[src/rtl/mips_mem_bridge_pkg.sv]
// Shared definitions for the multicycle-MIPS memory bridge: FSM encoding,
// default abort timeout and the read data returned for failed accesses.
package mips_mem_bridge_pkg;

  typedef enum logic [1:0] {
    IDLE = 2'd0,
    WAIT = 2'd1,
    DONE = 2'd2
  } state_t;

  localparam int unsigned CTR_W        = 8;
  localparam int unsigned TIMEOUT_DEF  = 255;
  localparam logic [31:0] ERR_DATA_DEF = 32'hDEAD_BEEF;

endpackage

[src/rtl/mips_mem_bridge_timeout_ctr.sv]
// Loadable down-counter that sticks at zero; o_zero marks the last permitted
// WAIT cycle before the bridge abandons a bus access.
module mem_timeout_ctr #(
  parameter int unsigned W = 8
) (
  input  logic         clk,
  input  logic         rst_n,
  input  logic         i_load,
  input  logic [W-1:0] i_load_val,
  input  logic         i_dec,
  output logic         o_zero
);

  logic [W-1:0] r_cnt;

  // Load on WAIT entry, count down while waiting, saturate at zero.
  always_ff @(posedge clk or negedge rst_n) begin
    if (!rst_n) begin
      r_cnt <= '0;
    end else if (i_load) begin
      r_cnt <= i_load_val;
    end else if (i_dec && (r_cnt != '0)) begin
      r_cnt <= r_cnt - W'(1);
    end
  end

  assign o_zero = (r_cnt == '0);

endmodule

[src/rtl/mips_mem_bridge.sv]
// Bridge between the multicycle controller and the unified memory: turns a
// single-state memory access into a req/ack transaction, stalls the
// processor until it completes, and flags misaligned or timed-out accesses.
module mips_mem_bridge
  import mips_mem_bridge_pkg::*;
#(
  parameter int unsigned TIMEOUT  = TIMEOUT_DEF,
  parameter logic [31:0] ERR_DATA = ERR_DATA_DEF
) (
  input  logic        clk,
  input  logic        reset,
  input  logic        irwrite,
  input  logic        iord,
  input  logic        memwrite,
  input  logic [31:0] adr,
  input  logic [31:0] wd,
  output logic [31:0] rd,
  output logic        stall,
  output logic        bus_req,
  output logic        bus_we,
  output logic [31:0] bus_addr,
  output logic [31:0] bus_wdata,
  input  logic        bus_ack,
  input  logic [31:0] bus_rdata,
  output logic        err,
  input  logic        err_clr
);

  // Counter is loaded with TIMEOUT-1 and the abort fires on the WAIT cycle
  // in which it reads zero, giving exactly TIMEOUT WAIT cycles.
  localparam logic [CTR_W-1:0] W_LOAD = CTR_W'(TIMEOUT - 1);

  state_t      r_state;
  state_t      w_state_nxt;
  logic        w_acc;
  logic        w_mis;
  logic        w_start;
  logic        w_mis_hit;
  logic        w_ack_hit;
  logic        w_abort;
  logic        w_dec;
  logic        w_ctr_zero;
  logic        r_bus_req;
  logic        r_bus_we;
  logic [31:0] r_bus_addr;
  logic [31:0] r_bus_wdata;
  logic [31:0] r_rd;
  logic        r_err;

  assign w_acc = irwrite | iord;
  assign w_mis = w_acc & (adr[1:0] != 2'b00);

  mem_timeout_ctr #(
    .W (CTR_W)
  ) u_ctr (
    .clk        (clk),
    .rst_n      (reset),
    .i_load     (w_start),
    .i_load_val (W_LOAD),
    .i_dec      (w_dec),
    .o_zero     (w_ctr_zero)
  );

  // FSM state register.
  always_ff @(posedge clk or negedge reset) begin
    if (!reset) begin
      r_state <= IDLE;
    end else begin
      r_state <= w_state_nxt;
    end
  end

  // Next state, stall and per-cycle event strobes.
  always_comb begin
    w_state_nxt = r_state;
    w_start     = 1'b0;
    w_mis_hit   = 1'b0;
    w_ack_hit   = 1'b0;
    w_abort     = 1'b0;
    w_dec       = 1'b0;
    stall       = 1'b0;
    case (r_state)
      IDLE: begin
        stall = w_acc;
        if (w_mis) begin
          w_mis_hit   = 1'b1;
          w_state_nxt = DONE;
        end else if (w_acc) begin
          w_start     = 1'b1;
          w_state_nxt = WAIT;
        end
      end
      WAIT: begin
        stall = 1'b1;
        w_dec = ~bus_ack;
        if (bus_ack) begin
          w_ack_hit   = 1'b1;
          w_state_nxt = DONE;
        end else if (w_ctr_zero) begin
          w_abort     = 1'b1;
          w_state_nxt = DONE;
        end
      end
      DONE: begin
        w_state_nxt = IDLE;
      end
      default: begin
        w_state_nxt = IDLE;
      end
    endcase
  end

  // Bus request and its address/data/direction, held for the whole WAIT.
  always_ff @(posedge clk or negedge reset) begin
    if (!reset) begin
      r_bus_req   <= 1'b0;
      r_bus_we    <= 1'b0;
      r_bus_addr  <= '0;
      r_bus_wdata <= '0;
    end else if (w_start) begin
      r_bus_req   <= 1'b1;
      r_bus_we    <= memwrite;
      r_bus_addr  <= adr;
      r_bus_wdata <= wd;
    end else if (w_ack_hit || w_abort) begin
      r_bus_req   <= 1'b0;
    end
  end

  // Read data: memory data on a read ack, ERR_DATA on a failed access.
  always_ff @(posedge clk or negedge reset) begin
    if (!reset) begin
      r_rd <= '0;
    end else if (w_mis_hit) begin
      r_rd <= ERR_DATA;
    end else if (w_ack_hit && !r_bus_we) begin
      r_rd <= bus_rdata;
    end else if (w_abort && !r_bus_we) begin
      r_rd <= ERR_DATA;
    end
  end

  // Sticky error; a new error event wins over a clear in the same cycle.
  always_ff @(posedge clk or negedge reset) begin
    if (!reset) begin
      r_err <= 1'b0;
    end else if (w_mis_hit || w_abort) begin
      r_err <= 1'b1;
    end else if (err_clr) begin
      r_err <= 1'b0;
    end
  end

  assign bus_req   = r_bus_req;
  assign bus_we    = r_bus_we;
  assign bus_addr  = r_bus_addr;
  assign bus_wdata = r_bus_wdata;
  assign rd        = r_rd;
  assign err       = r_err;

endmodule

[config.mk]
export PLATFORM = ihp-sg13g2
export DESIGN_NAME = mips_mem_bridge
export DESIGN_NICKNAME = d
export VERILOG_FILES = /design/src/rtl/mips_mem_bridge_pkg.sv /design/src/rtl/mips_mem_bridge_timeout_ctr.sv /design/src/rtl/mips_mem_bridge.sv
export SDC_FILE = /design/constraint.sdc
export NUM_CORES = 1
export LEC_CHECK = 0
export BUFFER_PORTS_ARGS = -buffer_cell sg13g2_buf_1
export CAP_MARGIN = 25
export CORE_MARGIN = 24
export CORE_UTILIZATION = 45
export DETAILED_ROUTE_END_ITERATION = 8
export PLACE_DENSITY = 0.77
export RECOVER_POWER = 100
export SETUP_SLACK_MARGIN = 0.15
export SYNTH_ARGS = -nofsm -noshare
export SYNTH_HDL_FRONTEND = slang
export SYNTH_SLANG_ARGS = --single-unit
[constraint.sdc]
create_clock -name clk -period 2.1 [get_ports clk]
set_input_delay 0.21 -clock clk [delete_from_list [all_inputs] [get_ports clk]]
set_output_delay 0.21 -clock clk [all_outputs]
set_load 0.005 [all_outputs]
[ihp-sg13g2_excerpts/config.mk]
# From ihp-sg13g2/config.mk (excerpt)
# A value set with ?= is a default, which the design's own settings replace.
export DONT_USE_CELLS += \
sg13g2_lgcp_1 \
sg13g2_sighold \
sg13g2_slgcp_1 \
sg13g2_dfrbp_2
export IO_PLACER_V ?= Metal2
export IO_PLACER_H ?= Metal3
export CORE_MARGIN ?= 17.5
export PLACE_DENSITY ?= 0.65
export MIN_ROUTING_LAYER    ?= Metal2
export MAX_ROUTING_LAYER    ?= Metal5
[ihp-sg13g2_excerpts/tech.lef]
# From ihp-sg13g2/lef/sg13g2_tech.lef (excerpt)
LAYER Metal2
  TYPE ROUTING ;
  DIRECTION VERTICAL ;
  PITCH 0.48 ;
  WIDTH 0.20 ;
END Metal2
LAYER Metal3
  TYPE ROUTING ;
  DIRECTION HORIZONTAL ;
  PITCH 0.42 ;
  WIDTH 0.20 ;
END Metal3
LAYER Metal4
  TYPE ROUTING ;
  DIRECTION VERTICAL ;
  PITCH 0.48 ;
  WIDTH 0.20 ;
END Metal4
LAYER Metal5
  TYPE ROUTING ;
  DIRECTION HORIZONTAL ;
  PITCH 0.42 ;
  WIDTH 0.20 ;
END Metal5
# From ihp-sg13g2/lef/sg13g2_stdcell.lef (excerpt)
SITE CoreSite
  CLASS CORE ;
  SIZE 0.48 BY 3.78 ;
END CoreSite
[ihp-sg13g2_excerpts/setRC.tcl]
# From ihp-sg13g2/setRC.tcl (excerpt)
# kohm/um and pF/um, for estimates until the routed wires are extracted.
set_layer_rc -layer Metal2 -resistance 2.53519E-03 -capacitance 1.69121E-04
set_layer_rc -layer Metal3 -resistance 1.54329E-03 -capacitance 1.82832E-04
set_layer_rc -layer Metal4 -resistance 6.31424E-04 -capacitance 1.66454E-04
set_layer_rc -layer Metal5 -resistance 6.84051E-04 -capacitance 8.57431E-05
set_wire_rc -signal -resistance 2.07259E-03 -capacitance 1.73072E-04
set_wire_rc -clock -resistance 2.48603E-03 -capacitance 1.44812E-04
[ihp-sg13g2_excerpts/cells.lib]
/* Parts of the Liberty data used for synthesis and timing (excerpt, values as in the source).
   Cells: for some kinds of gate, the type with the most instances after synthesis of run 1. It also
   covers part of the worst setup path after synthesis of run 1. Delay tables are given for some
   arcs of that path, cut to the rows and columns near its slews and loads. Where several tables fit
   an arc's edges, the slowest sets its delay; tables that set no delay on this path are left out.
   Other cells, attributes and tables are omitted. */
/* ihp-sg13g2/lib/sg13g2_stdcell_typ_1p20V_25C.lib */
library (sg13g2_stdcell_typ_1p20V_25C) {
  delay_model : table_lookup;
  capacitive_load_unit (1,pf);
  leakage_power_unit : "1pW";
  time_unit : "1ns";
  voltage_unit : "1V";
  input_threshold_pct_fall : 50;
  input_threshold_pct_rise : 50;
  nom_temperature : 25;
  nom_voltage : 1.2;
  output_threshold_pct_fall : 50;
  output_threshold_pct_rise : 50;
  slew_lower_threshold_pct_fall : 20;
  slew_lower_threshold_pct_rise : 20;
  slew_upper_threshold_pct_fall : 80;
  slew_upper_threshold_pct_rise : 80;
  operating_conditions (sg13g2_stdcell_typ_1p20V_25C) {
    process : 1;
    temperature : 25;
    voltage : 1.2;
  }
  lu_table_template (TIMING_DELAY_7x7ds1) {
    variable_1 : input_net_transition;
    variable_2 : total_output_net_capacitance;
  }
  cell (sg13g2_a21o_1) {
    area : 12.7008;
    pin (X) {
      direction : "output";
      function : "((A1*A2)+B1)";
      timing () {
        related_pin : "A2";
        timing_sense : positive_unate;
        timing_type : combinational;
        when : "!B1";
        cell_fall (TIMING_DELAY_7x7ds1) {
          index_1 ("0.0186, 0.0966, 0.174");
          index_2 ("0.001, 0.0234");
          values ( \
            "0.100553, 0.165033", \
            "0.131804, 0.196942", \
            "0.153553, 0.220067" \
          );
        }
      }
    }
    pin (A1) {
      direction : "input";
      capacitance : 0.00271758;
      rise_capacitance : 0.00270998;
      fall_capacitance : 0.00272519;
    }
    pin (A2) {
      direction : "input";
      capacitance : 0.00280734;
      rise_capacitance : 0.00285139;
      fall_capacitance : 0.00276328;
    }
    pin (B1) {
      direction : "input";
      capacitance : 0.00263163;
      rise_capacitance : 0.00269596;
      fall_capacitance : 0.00256731;
    }
  }
  cell (sg13g2_a221oi_1) {
    area : 14.5152;
    pin (Y) {
      direction : "output";
      function : "!((A1*A2)+(B1*B2)+C1)";
      timing () {
        related_pin : "B2";
        timing_sense : negative_unate;
        timing_type : combinational;
        when : "(A1 * !A2 * B1 * !C1)";
        cell_fall (TIMING_DELAY_7x7ds1) {
          index_1 ("0.0186, 0.0966");
          index_2 ("0.001, 0.0234");
          values ( \
            "0.0498867, 0.144557", \
            "0.0800068, 0.18212" \
          );
        }
      }
    }
    pin (A1) {
      direction : "input";
      capacitance : 0.00296655;
      rise_capacitance : 0.00294125;
      fall_capacitance : 0.00299185;
    }
    pin (A2) {
      direction : "input";
      capacitance : 0.00300247;
      rise_capacitance : 0.00305076;
      fall_capacitance : 0.00295419;
    }
    pin (B1) {
      direction : "input";
      capacitance : 0.00292453;
      rise_capacitance : 0.00291621;
      fall_capacitance : 0.00293285;
    }
    pin (B2) {
      direction : "input";
      capacitance : 0.00302059;
      rise_capacitance : 0.00308525;
      fall_capacitance : 0.00295594;
    }
    pin (C1) {
      direction : "input";
      capacitance : 0.0028559;
      rise_capacitance : 0.00293337;
      fall_capacitance : 0.00277843;
    }
  }
  cell (sg13g2_a22oi_1) {
    area : 10.8486;
    cell_leakage_power : 138.865;
    pin (Y) {
      direction : "output";
      function : "!((A1*A2)+(B1*B2))";
    }
    pin (A1) {
      direction : "input";
      capacitance : 0.00310361;
      rise_capacitance : 0.00308057;
      fall_capacitance : 0.00312665;
    }
    pin (A2) {
      direction : "input";
      capacitance : 0.00309569;
      rise_capacitance : 0.00314706;
      fall_capacitance : 0.00304433;
    }
    pin (B1) {
      direction : "input";
      capacitance : 0.00303787;
      rise_capacitance : 0.00317505;
      fall_capacitance : 0.0029007;
    }
    pin (B2) {
      direction : "input";
      capacitance : 0.00301539;
      rise_capacitance : 0.00307879;
      fall_capacitance : 0.002952;
    }
  }
  cell (sg13g2_and2_1) {
    area : 9.072;
    cell_leakage_power : 137.61;
    pin (X) {
      direction : "output";
      function : "(A*B)";
    }
    pin (A) {
      direction : "input";
      capacitance : 0.00254256;
      rise_capacitance : 0.00254437;
      fall_capacitance : 0.00254074;
    }
    pin (B) {
      direction : "input";
      capacitance : 0.00253612;
      rise_capacitance : 0.0025895;
      fall_capacitance : 0.00248274;
    }
  }
  cell (sg13g2_buf_4) {
    area : 14.5152;
    pin (X) {
      direction : "output";
      function : "A";
      timing () {
        related_pin : "A";
        timing_sense : positive_unate;
        timing_type : combinational;
        cell_fall (TIMING_DELAY_7x7ds1) {
          index_1 ("0.0186, 0.0966");
          index_2 ("0.001, 0.0936");
          values ( \
            "0.0624446, 0.126646", \
            "0.0998451, 0.165055" \
          );
        }
      }
    }
    pin (A) {
      direction : "input";
      capacitance : 0.00370215;
      rise_capacitance : 0.0038592;
      fall_capacitance : 0.00354511;
    }
  }
  cell (sg13g2_buf_8) {
    area : 23.5872;
    pin (X) {
      direction : "output";
      function : "A";
      timing () {
        related_pin : "A";
        timing_sense : positive_unate;
        timing_type : combinational;
        cell_fall (TIMING_DELAY_7x7ds1) {
          index_1 ("0.0186, 0.0966");
          index_2 ("0.001, 0.1872, 0.312");
          values ( \
            "0.0630408, 0.128584, 0.164302", \
            "0.100198, 0.166951, 0.202729" \
          );
        }
      }
    }
    pin (A) {
      direction : "input";
      capacitance : 0.00856578;
      rise_capacitance : 0.00870885;
      fall_capacitance : 0.00842272;
    }
  }
  cell (sg13g2_dfrbpq_1) {
    area : 48.9888;
    cell_leakage_power : 510.516;
    pin (Q) {
      direction : "output";
      function : "IQ";
      timing () {
        related_pin : "CLK";
        timing_sense : non_unate;
        timing_type : rising_edge;
        cell_fall (TIMING_DELAY_7x7ds1) {
          index_1 ("0.0186, 0.0966, 0.174");
          index_2 ("0.001, 0.0234, 0.039");
          values ( \
            "0.154285, 0.209118, 0.243731", \
            "0.191894, 0.246853, 0.281603", \
            "0.217177, 0.272107, 0.306819" \
          );
        }
      }
    }
    pin (CLK) {
      direction : "input";
      capacitance : 0.00276968;
      rise_capacitance : 0.00296935;
      fall_capacitance : 0.00253673;
    }
    pin (D) {
      direction : "input";
      capacitance : 0.00141962;
      rise_capacitance : 0.00140953;
      fall_capacitance : 0.00142972;
    }
    pin (RESET_B) {
      direction : "input";
      capacitance : 0.00508666;
      rise_capacitance : 0.00509659;
      fall_capacitance : 0.00507838;
    }
    ff (IQ,IQN) {
      clear : "RESET_B'";
      clocked_on : "CLK";
      next_state : "D";
    }
  }
  cell (sg13g2_inv_1) {
    area : 5.4432;
    cell_leakage_power : 63.0032;
    pin (Y) {
      direction : "output";
      function : "!(A)";
    }
    pin (A) {
      direction : "input";
      capacitance : 0.00286745;
      rise_capacitance : 0.0029192;
      fall_capacitance : 0.00281571;
    }
  }
  cell (sg13g2_mux2_1) {
    area : 18.144;
    cell_leakage_power : 246.339;
    pin (X) {
      direction : "output";
      function : "(!S*A0)+(S*A1)";
    }
    pin (A0) {
      direction : "input";
      capacitance : 0.00278055;
      rise_capacitance : 0.00282301;
      fall_capacitance : 0.00273808;
    }
    pin (A1) {
      direction : "input";
      capacitance : 0.00288461;
      rise_capacitance : 0.0029269;
      fall_capacitance : 0.00284232;
    }
    pin (S) {
      direction : "input";
      capacitance : 0.00505031;
      rise_capacitance : 0.00509659;
      fall_capacitance : 0.00500403;
    }
  }
  cell (sg13g2_nor4_2) {
    area : 21.7728;
    pin (Y) {
      direction : "output";
      function : "!(A+B+C+D)";
      timing () {
        related_pin : "C";
        timing_sense : negative_unate;
        timing_type : combinational;
        cell_rise (TIMING_DELAY_7x7ds1) {
          index_1 ("0.0186, 0.0966, 0.174");
          index_2 ("0.001, 0.0468, 0.078");
          values ( \
            "0.0914896, 0.366506, 0.550948", \
            "0.115165, 0.392629, 0.577629", \
            "0.13108, 0.416917, 0.602156" \
          );
        }
      }
    }
    pin (A) {
      direction : "input";
      capacitance : 0.00575888;
      rise_capacitance : 0.00569235;
      fall_capacitance : 0.0058254;
    }
    pin (B) {
      direction : "input";
      capacitance : 0.00571716;
      rise_capacitance : 0.00569981;
      fall_capacitance : 0.0057345;
    }
    pin (C) {
      direction : "input";
      capacitance : 0.00567206;
      rise_capacitance : 0.00570015;
      fall_capacitance : 0.00564397;
    }
    pin (D) {
      direction : "input";
      capacitance : 0.00553397;
      rise_capacitance : 0.00571868;
      fall_capacitance : 0.00534926;
    }
  }
  cell (sg13g2_or4_1) {
    area : 14.5152;
    pin (X) {
      direction : "output";
      function : "(A+B+C+D)";
      timing () {
        related_pin : "A";
        timing_sense : positive_unate;
        timing_type : combinational;
        cell_fall (TIMING_DELAY_7x7ds1) {
          index_1 ("0.0186, 0.0966");
          index_2 ("0.001, 0.0234");
          values ( \
            "0.186325, 0.273292", \
            "0.21251, 0.299456" \
          );
        }
      }
    }
    pin (A) {
      direction : "input";
      capacitance : 0.00258785;
      rise_capacitance : 0.00260102;
      fall_capacitance : 0.00257468;
    }
    pin (B) {
      direction : "input";
      capacitance : 0.00249715;
      rise_capacitance : 0.00253225;
      fall_capacitance : 0.00246206;
    }
    pin (C) {
      direction : "input";
      capacitance : 0.00246439;
      rise_capacitance : 0.00251537;
      fall_capacitance : 0.00241342;
    }
    pin (D) {
      direction : "input";
      capacitance : 0.00238229;
      rise_capacitance : 0.00248657;
      fall_capacitance : 0.00227801;
    }
  }
}
; ---- Word level (Yosys, flattened, before mapping)
; Index checks and enable logic that the tools add are counted.
[word_totals]
ff_bits = 109
in_bits = 103
[classes]
add_sub_neg = 1
n_eq_ne = 3
n_mux = 26
n_bitwise = 3
n_reduce_logical = 15
[ops]
columns = cell, n
row1 = $mux 32, 3
row2 = $mux 8, 2
row3 = $mux 1, 15
row4 = $logic_not 8->1, 1
row5 = $mux 2, 4
row6 = $reduce_bool 2->1, 4
row7 = $reduce_bool 8->1, 1
row8 = $sub 8x1->8 const B, 1
row9 = $pmux 2 s2, 1
row10 = $logic_and 1x1->1, 3
row11 = $ne 3x2->1 const B, 1
row12 = $ne 3x3->1 const B, 1
row13 = $reduce_bool 3->1, 1
row14 = $eq 2x1->1 const B, 1
row15 = $logic_not 2->1, 1
row16 = $logic_or 1x1->1, 2
row17 = $pmux 1 s2, 1
row18 = $reduce_and 2->1, 1
row19 = $and 1x1->1, 1
row20 = $logic_not 1->1, 1
row21 = $not 1->1, 1
row22 = $or 1x1->1, 1

; ---- Depth between registers and ports, before layout
; Gate-level depths: netlist of run 1.
[logic_depth]
ltp_word = 8
mapped_depth = 7
depth_no_buf = 4

; ---- Modules after synthesis
; A second synthesis of run 1 with hierarchy kept.
[hier_totals]
cells_unflattened = 346
area_unflattened_um2 = 8071.2
[modules_own_cells]
columns = mod, instances, cells_per_inst, area_per_inst_um2
row1 = mips_mem_bridge, 1, 294, 7225.8
row2 = mem_timeout_ctr, 1, 52, 845.4

; ---- Worst setup path before layout of run 1
; OpenSTA, ideal clock, no wires.
[synth_path]
kind = flip-flop to flip-flop
start = reg u_ctr.r_cnt[0]
end = reg r_rd[14], in the netlist rd[14]
setup_ps = 119
arrival_time_ps = 950
required_time_ps = 1981
setup_slack_ps = 1031
path_stages_with_launch = 7
path_buffers = 2
period_less_slack_ps = 1069
path_cell_list = dfrbpq_1 -> or4_1 -> nor4_2 -> a221oi_1 -> buf_4 -> buf_8 -> a21o_1
[synth_via]
elab_chain_len = 6
[synth_lines]
columns = item, line_no
row1 = from (decl), mips_mem_bridge_timeout_ctr.sv:14  ; logic [W-1:0] r_cnt;
row2 = from (signal assigned), mips_mem_bridge_timeout_ctr.sv:21  ; r_cnt <= i_load_val;
row3 = from (signal assigned), mips_mem_bridge_timeout_ctr.sv:23  ; r_cnt <= r_cnt - W'(1);
row4 = $logic_not 8->1, mips_mem_bridge_timeout_ctr.sv:27  ; assign o_zero = (r_cnt == '0);
row5 = $mux 1, mips_mem_bridge.sv:99  ; end else if (w_ctr_zero) begin
row6 = $mux 1, mips_mem_bridge.sv:96  ; if (bus_ack) begin
row7 = $mux 1, mips_mem_bridge.sv:82  ; case (r_state)
row8 = $logic_and 1x1->1, mips_mem_bridge.sv:138  ; end else if (w_abort && !r_bus_we) begin
row9 = $reduce_bool 3->1 (no line), -
row10 = to (signal assigned), mips_mem_bridge.sv:137  ; r_rd <= bus_rdata;
row11 = to (decl), mips_mem_bridge.sv:47  ; logic [31:0] r_rd;
; Every way passes these cells.
; A chain may end at the register's enable or synchronous reset.

; ---- Worst setup path in the final report of run 1
[layout_path]
start = reg r_state[0]
end = reg r_bus_wdata[4], in the netlist bus_wdata[4]
[layout_via]
elab_chain_len = 2
[layout_lines]
columns = item, line_no
row1 = from (decl), mips_mem_bridge.sv:33  ; state_t r_state;
row2 = from (signal assigned), mips_mem_bridge.sv:69  ; r_state <= w_state_nxt;
row3 = $logic_not 2->1, mips_mem_bridge.sv:82
row4 = $mux 1, mips_mem_bridge.sv:82
row5 = to (signal assigned), mips_mem_bridge.sv:124  ; r_bus_wdata <= wd;
row6 = to (decl), mips_mem_bridge.sv:46  ; logic [31:0] r_bus_wdata;
; Every way passes these cells.

; ---- Use of the excerpt's cells after synthesis of run 1
[synth_cell_usage]
columns = cell, n, area_um2
row1 = dfrbpq_1, 109, 5339.8
row2 = mux2_1, 63, 1143.1
row3 = inv_1, 50, 272.2
row4 = a22oi_1, 25, 271.2
row5 = a21o_1, 11, 139.7
row6 = and2_1, 11, 99.8
row7 = buf_4, 4, 58.1
row8 = nor4_2, 2, 43.5
row9 = or4_1, 2, 29.0
row10 = buf_8, 1, 23.6
row11 = a221oi_1, 1, 14.5
row12 = types not in the excerpt (15), 57, 511.7
row13 = all cells, 336, 7946.1

; ---- Slew, load and delay along the worst setup path after synthesis of run 1
; OpenSTA, ideal clock, no wires.
[synth_launch]
kind = flip-flop to flip-flop
launch_clk_at_ns = 0.0000
[synth_path_arcs]
columns = cell, arc, edges, input_transition_ns, fanout, load_pF, cell_delay_ns, t_out_ns
row1 = dfrbpq_1, CLK -> Q, rise -> fall, 0.0000, 4, 0.0112, 0.1703, 0.1703
row2 = or4_1, A -> X, fall -> fall, 0.0438, 5, 0.0190, 0.2644, 0.4348
row3 = nor4_2, C -> Y, fall -> rise, 0.0930, 1, 0.0031, 0.1267, 0.5615
row4 = a221oi_1, B2 -> Y, rise -> fall, 0.0944, 1, 0.0036, 0.0907, 0.6522
row5 = buf_4, A -> X, fall -> fall, 0.0946, 5, 0.0210, 0.1130, 0.7652
row6 = buf_8, A -> X, fall -> fall, 0.0333, 10, 0.0282, 0.0796, 0.8448
row7 = a21o_1, A2 -> X, fall -> fall, 0.0266, 1, 0.0014, 0.1050, 0.9498
[synth_capture]
arrival_time_ns = 0.9498
required_time_ns = 1.9812
setup_slack_ns = 1.0314

==> metrics, run 1 <==
Hold Buf Count CTS 0; drt total wl 17.8 mm; clk_skew about 0.0057 ns; max-fanout violation count 1; synthesized net count 439; Clock Latency Late Sink between 0.3 and 0.4 ns; Global Route Metal3 Usage 0.109; Die Height 181 um; Synth area leaders dfrbpq_1 (67%), mux2_1 (14%), inv_1 (3.4%), a22oi_1 (3.4%), a21o_1 (1.8%); Well Taps 0; core footprint approximately 0.017 sq mm; CTS tree built; row count 34; WHS approximately 0.041 ns; P&R area growth vs syn 24.7%; outcome finished with violations; synth warn 1; Max-cap violations 0; RSZ-0062 raised after global routing no; most instantiated cells after synthesis dfrbpq_1 (109), mux2_1 (63), inv_1 (50); Vias/cell 5.51; Avg Inst Size Synth 23.7 sq um; Routed wire per std cell ~31 um; Relative slew margins 0.861; Post-CTS Resized 0; total power roughly 6.3 mW; fraction of layout cells with a size suffix above 1 0.0310; crit path capture type register; number of global-route vias before repair roughly 3600; crit path launch type register; Top Ports 203; register area share after synthesis 0.672; Final Wtd Congestion approximately 0.59; Seq cells post-synth 109; ANT cells 0; chip width 181 um; post-route cell area 0.00991 sq mm; Worst EP arrival between 1.5 and 2 ns; clock-pin slew on the worst setup and hold paths around 0.040 ns; Distinct cells, synth 26; post-layout util 0.582; initial antenna violation count 0; DIE AREA ~0.033 sq mm; starting density of the core 0.467; Top Usage Layer GRT Metal2; DR pass1 iterations 4; Worst Hold Class in2reg; I/O Buffers a little over 200; H-tree Lvls 4; synthesized instance count approximately 340; Tcrit/Tclk final 0.701; first-pass GRT wire length about 27 mm; final setup TNS 0 ns; 1st-iter DRT viols approximately 150; worst-margin pin slew approximately 0.35 ns; top-area cell type share of the netlist area 0.672; final hold violation count 0; GR Overflow Total 0; CP required about 2.3 ns; most instantiated library cell after synthesis dfrbpq_1; crit-path max FO 8; Pins Over Slew Limit 0; Metal4 Track Usage GR 0; synthesized cell area ~0.008 sq mm; post-CTS setup buffers 0; Max Fclk 680 MHz; Placed Instance Area roughly 0.0095 sq mm; vias post-DR ~3200; Root Buffer buf_4; # nets final 682; largest net degree at the start of global routing 17; pwr dens around 630 mW/mm^2; fin crit period ~1.5 ns; antenna-violating nets left 0; failing checks fanout limit; setup violators final 0; Max clock buf depth 2; clock buffer count from CTS 17; DRC errors left 0; Top FF cell, synth dfrbpq_1; Metal2 Use GR 0.190; clk sinks 109; P_leak just over 500 nW; All-Layer GR Usage 0.0727; hpwl dp around 15 mm; Synth area leader dfrbpq_1; VDD IR max 4.97 mV; critical path class reg2reg
final cells by class:
type / count / area [sq um]
inverters: 50 / 272
repair buffers: 241 / 1750
fillers: 886 / 7120
multi-input cells: 160 / 2140
clock inverters: 3 / 16.3
flip-flops and latches: 109 / 5340
clock buffers: 17 / 392
state kept, by name, summed over array words and instances, names as in the netlist:
name         cells
bus_addr        32
bus_wdata       32
rd              32
u_ctr.r_cnt      8
r_state          2
bus_req          1
bus_we           1
err              1
layer usage:
metal	vias up	routed length [um]	share of wire
Metal1	1712	-	-
Metal2	1467	10100	0.57
Metal3	19	7530	0.42
Metal4	0	137	0.0077
Metal5	-	0	0
metrics by stage:
step,setup WS [ns],std cells
after floorplan,1.03,336
after global placement,0.608,560
after detailed placement,0.537,560
after CTS,0.615,580
after global routing,0.460,580
final,0.629,580
report_power, final:
group	switching (mW)	internal, mW
registers	0.243	3.76
logic	0.544	0.656
clock network	0.479	0.579
total	1.27	4.99
cell families after synthesis:
logic type	after synthesis	share of synthesized area
AO/OA/AOI/OAI	44	0.0615
buffers and inverters	67	0.0573
multiplexers	63	0.144
flip-flops	109	0.672
AND/OR/NAND/NOR	53	0.0653
worst max-delay path, cell delays in order (launching register included):
cell and delay (ns):
dfrbpq_1 0.20, nor3_1 0.22, nand2b_1 0.31, buf_1 0.23, buf_1 0.21, mux2_1 0.17
path summary, 6_finish.rpt:
check	from	to	slack, ns	depth (start not counted)
max	r_state[0]	bus_wdata[4]	0.63	5
min	bus_rdata[0]	rd[0]	0.04	3
max reg2reg	r_state[0]	bus_wdata[4]	0.63	5
min reg2reg	rd[13]	rd[13]	0.28	2
max in group asynchronous	reset	rd[21]	1.35	3
min in group asynchronous	reset	bus_addr[7]	0.23	1
cell usage in the layout (no fill, tap or decap), types with 4 or more instances in the layout:
cell | Yosys | final
and2_1 | 11 | 11
nor2_1 | 4 | 4
a22oi_1 | 25 | 25
nand3_1 | 7 | 7
a21o_1 | 11 | 11
dfrbpq_1 | 109 | 109
inv_1 | 50 | 53
mux2_1 | 63 | 63
nand2_1 | 5 | 5
buf_8 | 1 | 16
o21ai_1 | 4 | 4
nor3_1 | 5 | 5
nand2b_1 | 8 | 8
buf_1 | 4 | 241
(Power assumes the default switching activity.)
==> run 2: changes to the inputs <==
==> constraint.sdc (replaced) <==
create_clock -name clk -period 1.45 [get_ports clk]
set_input_delay 0.145 -clock clk [delete_from_list [all_inputs] [get_ports clk]]
set_output_delay 0.145 -clock clk [all_outputs]
set_load 0.005 [all_outputs]
==> run 2 against run 1 <==
The run still ends with fanout limit unresolved; non-clock buffer count grew 103; global-route usage rose by 0.81 points; wire length increased by 13%; critical endpoint is now rd[29]; first-iteration DRC count grew 9.7%; combinational power is 63% higher; register-to-register slack lost 0.45 ns; largest power group unchanged; cell count is 18% higher; maximum frequency up 16%; clock-buffer cell count unchanged.
==> metrics, run 2 (synthesis gave the netlist of run 1 again) <==
outcome finished with violations; failing checks fanout limit; placed cells ~570; Die Height about 180 um; crit path capture type register; first-pass GRT wire length about 30 mm; Metal4 WL between 200 and 300 um; GR Overflow Total 0; clock-pin slew on the worst setup and hold paths ~0.040 ns; Max clock buf depth 2; core footprint between 0.015 and 0.02 sq mm; worst slack, placed 0.174 ns; Worst path top cell family by delay simple AND/OR/NAND/NOR gates; 1st-iter DRT viols 159; CP max stage cell or4_1; chip width 181 um; final hold violation count 0; Tcrit/Tclk final 0.877; antenna-violating nets left 0; ANT cells 0; DR pass1 iterations 4; setup violators final 0; fillers 734; post-route cell area around 0.011 sq mm; crit-path max FO 8; # nets final 785; P_leak around 450 nW; All-Layer GR Usage 0.0807; min-delay src adr[21]; non-filler cells, final between 600 and 700; Placed Instance Area between 0.009 and 0.01 sq mm; most common cell after layout, fill and taps aside buf_1; total power a little over 9 mW; H-tree Lvls 4; Clock Latency Late Sink about 0.33 ns; Worst Hold Path Cells 2; pwr dens just over 800 mW/mm^2; CTS tree built; Vias/cell between 5 and 6; WHS approximately 0.025 ns; critical path class reg2reg; clk sinks approximately 110; DRC errors left 0; Routed wire per std cell approximately 30 um; CP max stage delay 0.26 ns; Final Wtd Congestion just under 0.6; cells on worst reg2reg path 6; crit path launch type register; Max Fclk between 700 and 800 MHz; reg2reg end rd[29]; max-fanout violation count 1; Min-Delay Endpoint bus_addr[21]; fraction of layout cells with a size suffix above 1 0.0351; row count 34; Relative slew margins 0.857; P&R area growth vs syn 44.7%; post-layout util 0.675; Worst Hold Class in2reg; vias post-DR ~3700; DRT Metal2 WL 11.8 mm; Root Buffer buf_4; clk_skew ~0.0067 ns; cell mode on critical path buf_1; number of global-route vias before repair between 3000 and 4000; Max-cap violations 0; Worst EP arrival 1.49 ns; worst-path cell chain or4_1 > nor4_2 > a221oi_1 > buf_1 > buf_1 > a21o_1; worst r2r src u_ctr.r_cnt[1]; clock buffer count from CTS 17; fin crit period 1.27 ns; Top Ports ~200; DR WL Metal3 roughly 8.0 mm; DIE AREA 0.0327 sq mm; Final WS setup roughly 0.18 ns; CP required ~1.7 ns; largest net degree at the start of global routing 17; RSZ-0062 raised after global routing no; buffers and inverters on the worst path 2; I/O Buffers around 200; Well Taps 0; starting density of the core 0.467; VDD IR max around 13 mV; slack of the worst reg-to-reg path approximately 0.18 ns; final setup TNS 0 ns; Pins Over Slew Limit 0; initial antenna violation count 0; drt total wl roughly 20 mm; worst-margin pin slew about 0.36 ns; most frequent cells in the layout buf_1 (250), dfrbpq_1 (109), dlygate4sd3_1 (89); hpwl dp approximately 15 mm
[run 2: changes by cell type in the layout (fill, tap and decap cells not counted)]
| cell | previous run | this run |
|---|---|---|
| nand2b_1 | 8 | 7 |
| buf_4 | 1 | 2 |
| buf_2 | 0 | 3 |
| nand2b_2 | 0 | 1 |
| buf_8 | 16 | 17 |
| dlygate4sd3_1 | 0 | 89 |
| buf_1 | 241 | 250 |
[run 2: timing repair]
item                                    in CTS  in global routing
endpoints found under the setup margin       0                 65
hold endpoints to repair                    80                  9
hold buffers                                80                  9
gates resized for setup                      0                  5
setup buffers                                0                  2
[run 2: worst max path at each step]
stage                     cells past startpoint            from  endpoint
after floorplan                               6  u_ctr.r_cnt[0]    rd[14]
after global placement                        6  u_ctr.r_cnt[0]    rd[18]
after detailed placement                      6  u_ctr.r_cnt[1]    rd[16]
after CTS                                     6  u_ctr.r_cnt[0]    rd[19]
after global routing                          5  u_ctr.r_cnt[5]    rd[29]
final                                         6  u_ctr.r_cnt[1]    rd[29]
[run 2: final cells by class]
type	count	area, sq um	area share
Clock buffer	17	392	0.0341
Clock inverter	3	16.3	0.00142
Timing Repair Buffer	344	3330	0.290
Inverter	50	272	0.0237
Sequential cell	109	5340	0.464
Multi-Input combinational cell	160	2150	0.187
[run 2: report_power, final]
group          internal [mW]  switching [mW]
Sequential              5.45           0.366
Clock                  0.838           0.668
Combinational           1.11           0.847
[run 2: metal layers]
metal	GRT usage	share of wire
Metal2	0.217	0.59
Metal3	0.117	0.40
Metal4	0.000676	0.014
Metal5	0	0.00015
==> run 3: changes to the inputs <==
--- a/config.mk
+++ b/config.mk
@@ -9,9 +9,9 @@
 export CAP_MARGIN = 25
 export CORE_MARGIN = 24
 export CORE_UTILIZATION = 45
+export CTS_CLUSTER_DIAMETER = 120
 export DETAILED_ROUTE_END_ITERATION = 8
 export PLACE_DENSITY = 0.77
-export RECOVER_POWER = 100
 export SETUP_SLACK_MARGIN = 0.15
 export SYNTH_ARGS = -nofsm -noshare
 export SYNTH_HDL_FRONTEND = slang
==> run 3 against run 2 <==
Sequential power is essentially flat; critical path depth is the same; non-clock buffer count is the same; clock-buffer cell count is the same; via count shrank 0.44%; clock skew is essentially flat; total power grew 0.20%; wire length is essentially flat; the run still ends with fanout limit unresolved; register-to-register slack gained 0.04 ns; utilization grew 0.48 points.
==> metrics, run 3 (synthesis gave the netlist of run 1 again) <==
# nets final around 790; fraction of layout cells with a size suffix above 1 0.0615; CP required 1.67 ns; most common cell after layout, fill and taps aside buf_1; I/O Buffers 202; DIE AREA between 0.03 and 0.04 sq mm; Final Wtd Congestion a little under 0.6; vias post-DR between 3000 and 4000; P_sw around 1.9 mW; first-pass GRT wire length around 30 mm; final hold violation count 0; clock-pin slew on the worst setup and hold paths 0.04 ns; Clock Latency Late Sink between 0.3 and 0.4 ns; fin crit period around 1.2 ns; CTS tree built; crit-path max FO 8; crit path capture type register; H-tree Lvls 4; pwr dens between 800 and 900 mW/mm^2; VDD IR max roughly 14 mV; chip width 181 um; Max clock buf depth 2; starting density of the core 0.467; Worst Hold Class in2reg; Clock Power Share 0.162; clk_skew 0.00694 ns; fillers 725; row count 34; most frequent cells in the layout buf_1 (234), dfrbpq_1 (109), dlygate4sd3_1 (89); drt total wl 20.1 mm; ANT cells 0; GR Overflow Total 0; switch share 0.203; outcome finished with violations; Vias/cell 5.34; DR pass1 iterations 4; Pins Over Slew Limit 0; critical path class reg2reg; max-fanout violation count 1; final setup TNS 0 ns; Max-cap violations 0; Relative slew margins 0.892; setup violators final 0; initial antenna violation count 0; clk sinks between 100 and 150; Max Fclk ~810 MHz; Routed wire per std cell ~30 um; number of global-route vias before repair about 3900; Die Height ~180 um; Seq pwr share 0.625; WHS around 0.025 ns; cells on worst reg2reg path 6; Worst Hold Path Cells 2; hpwl dp around 15 mm; All-Layer GR Usage 0.0807; largest net degree at the start of global routing 17; Comb pwr share 0.213; post-layout util 0.680; failing checks fanout limit; Top Ports 203; P_leak 446 nW; Int Power roughly 7.4 mW; P&R area growth vs syn 45.7%; Well Taps 0; Worst EP arrival roughly 1.5 ns; clock buffer count from CTS 17; Root Buffer buf_4; core footprint 0.0170 sq mm; 1st-iter DRT viols 182; RSZ-0062 raised after global routing no; crit path launch type register; antenna-violating nets left 0; DRC errors left 0; Tcrit/Tclk final 0.847; worst-margin pin slew 0.271 ns
[run 3: worst paths after layout]
check | startpoint | end | slack, ns
setup / recovery | u_ctr.r_cnt[1] | rd[29] | 0.22
hold / removal | adr[21] | bus_addr[21] | 0.03
setup reg to reg | u_ctr.r_cnt[1] | rd[29] | 0.22
hold reg to reg | bus_addr[0] | bus_addr[0] | 0.28
max in group asynchronous | reset | bus_addr[28] | 0.88
min in group asynchronous | reset | r_state[0] | 0.18
[run 3: layer usage]
metal   routed length [um]  global-route usage  vias up
Metal5                   0                   0        -
Metal4                 274            0.000676        0
Metal3                8010               0.117       56
Metal2               11800               0.217     1677
Metal1                   -                   -     1913
[run 3: power by group through the flow]
stage                     Combinational [mW]  Sequential (mW)  Clock (mW)
final                                   1.98             5.81        1.51
after global routing                    2.17             5.90        1.65
after CTS                               1.97             5.81        1.56
after detailed placement                1.82             5.86           0
after global placement                  1.79             5.82           0
after floorplan                        0.854             5.81           0
[run 3: what timing repair did]
item                                   CTS  global route
hold buffers                            80             9
endpoints found under the hold margin   80             9
setup endpoints to repair                0            65
gates resized for setup                  0             5
setup buffers                            0             2
[run 3: final cells by class]
type	count	area [sq um]	share of cell area
clock buffers	17	392	0.0338
clock inverters	3	16.3	0.00141
flip-flops and latches	109	5340	0.461
repair buffers	344	3390	0.293
inverters	50	272	0.0235
multi-input cells	160	2170	0.187
[run 3: worst max-delay path, cell delays in order (launching register included)]
cell and delay, ns:
dfrbpq_1 0.19, or4_1 0.26, nor4_2 0.14, a221oi_1 0.10
buf_2 0.15, buf_1 0.14, a21o_1 0.14
[run 3: through the flow]
step           power, mW  instances  instance area, sq um  setup slack, ns
3_5_place_dp        7.68        572                  9680            0.174
6_report            9.29        683                 11600            0.222
3_3_place_gp        7.61        572                  9680            0.235
4_1_cts             9.34        672                 11400            0.168
5_1_grt             9.72        683                 11600            0.148
2_1_floorplan       6.67        336                  7950            0.381
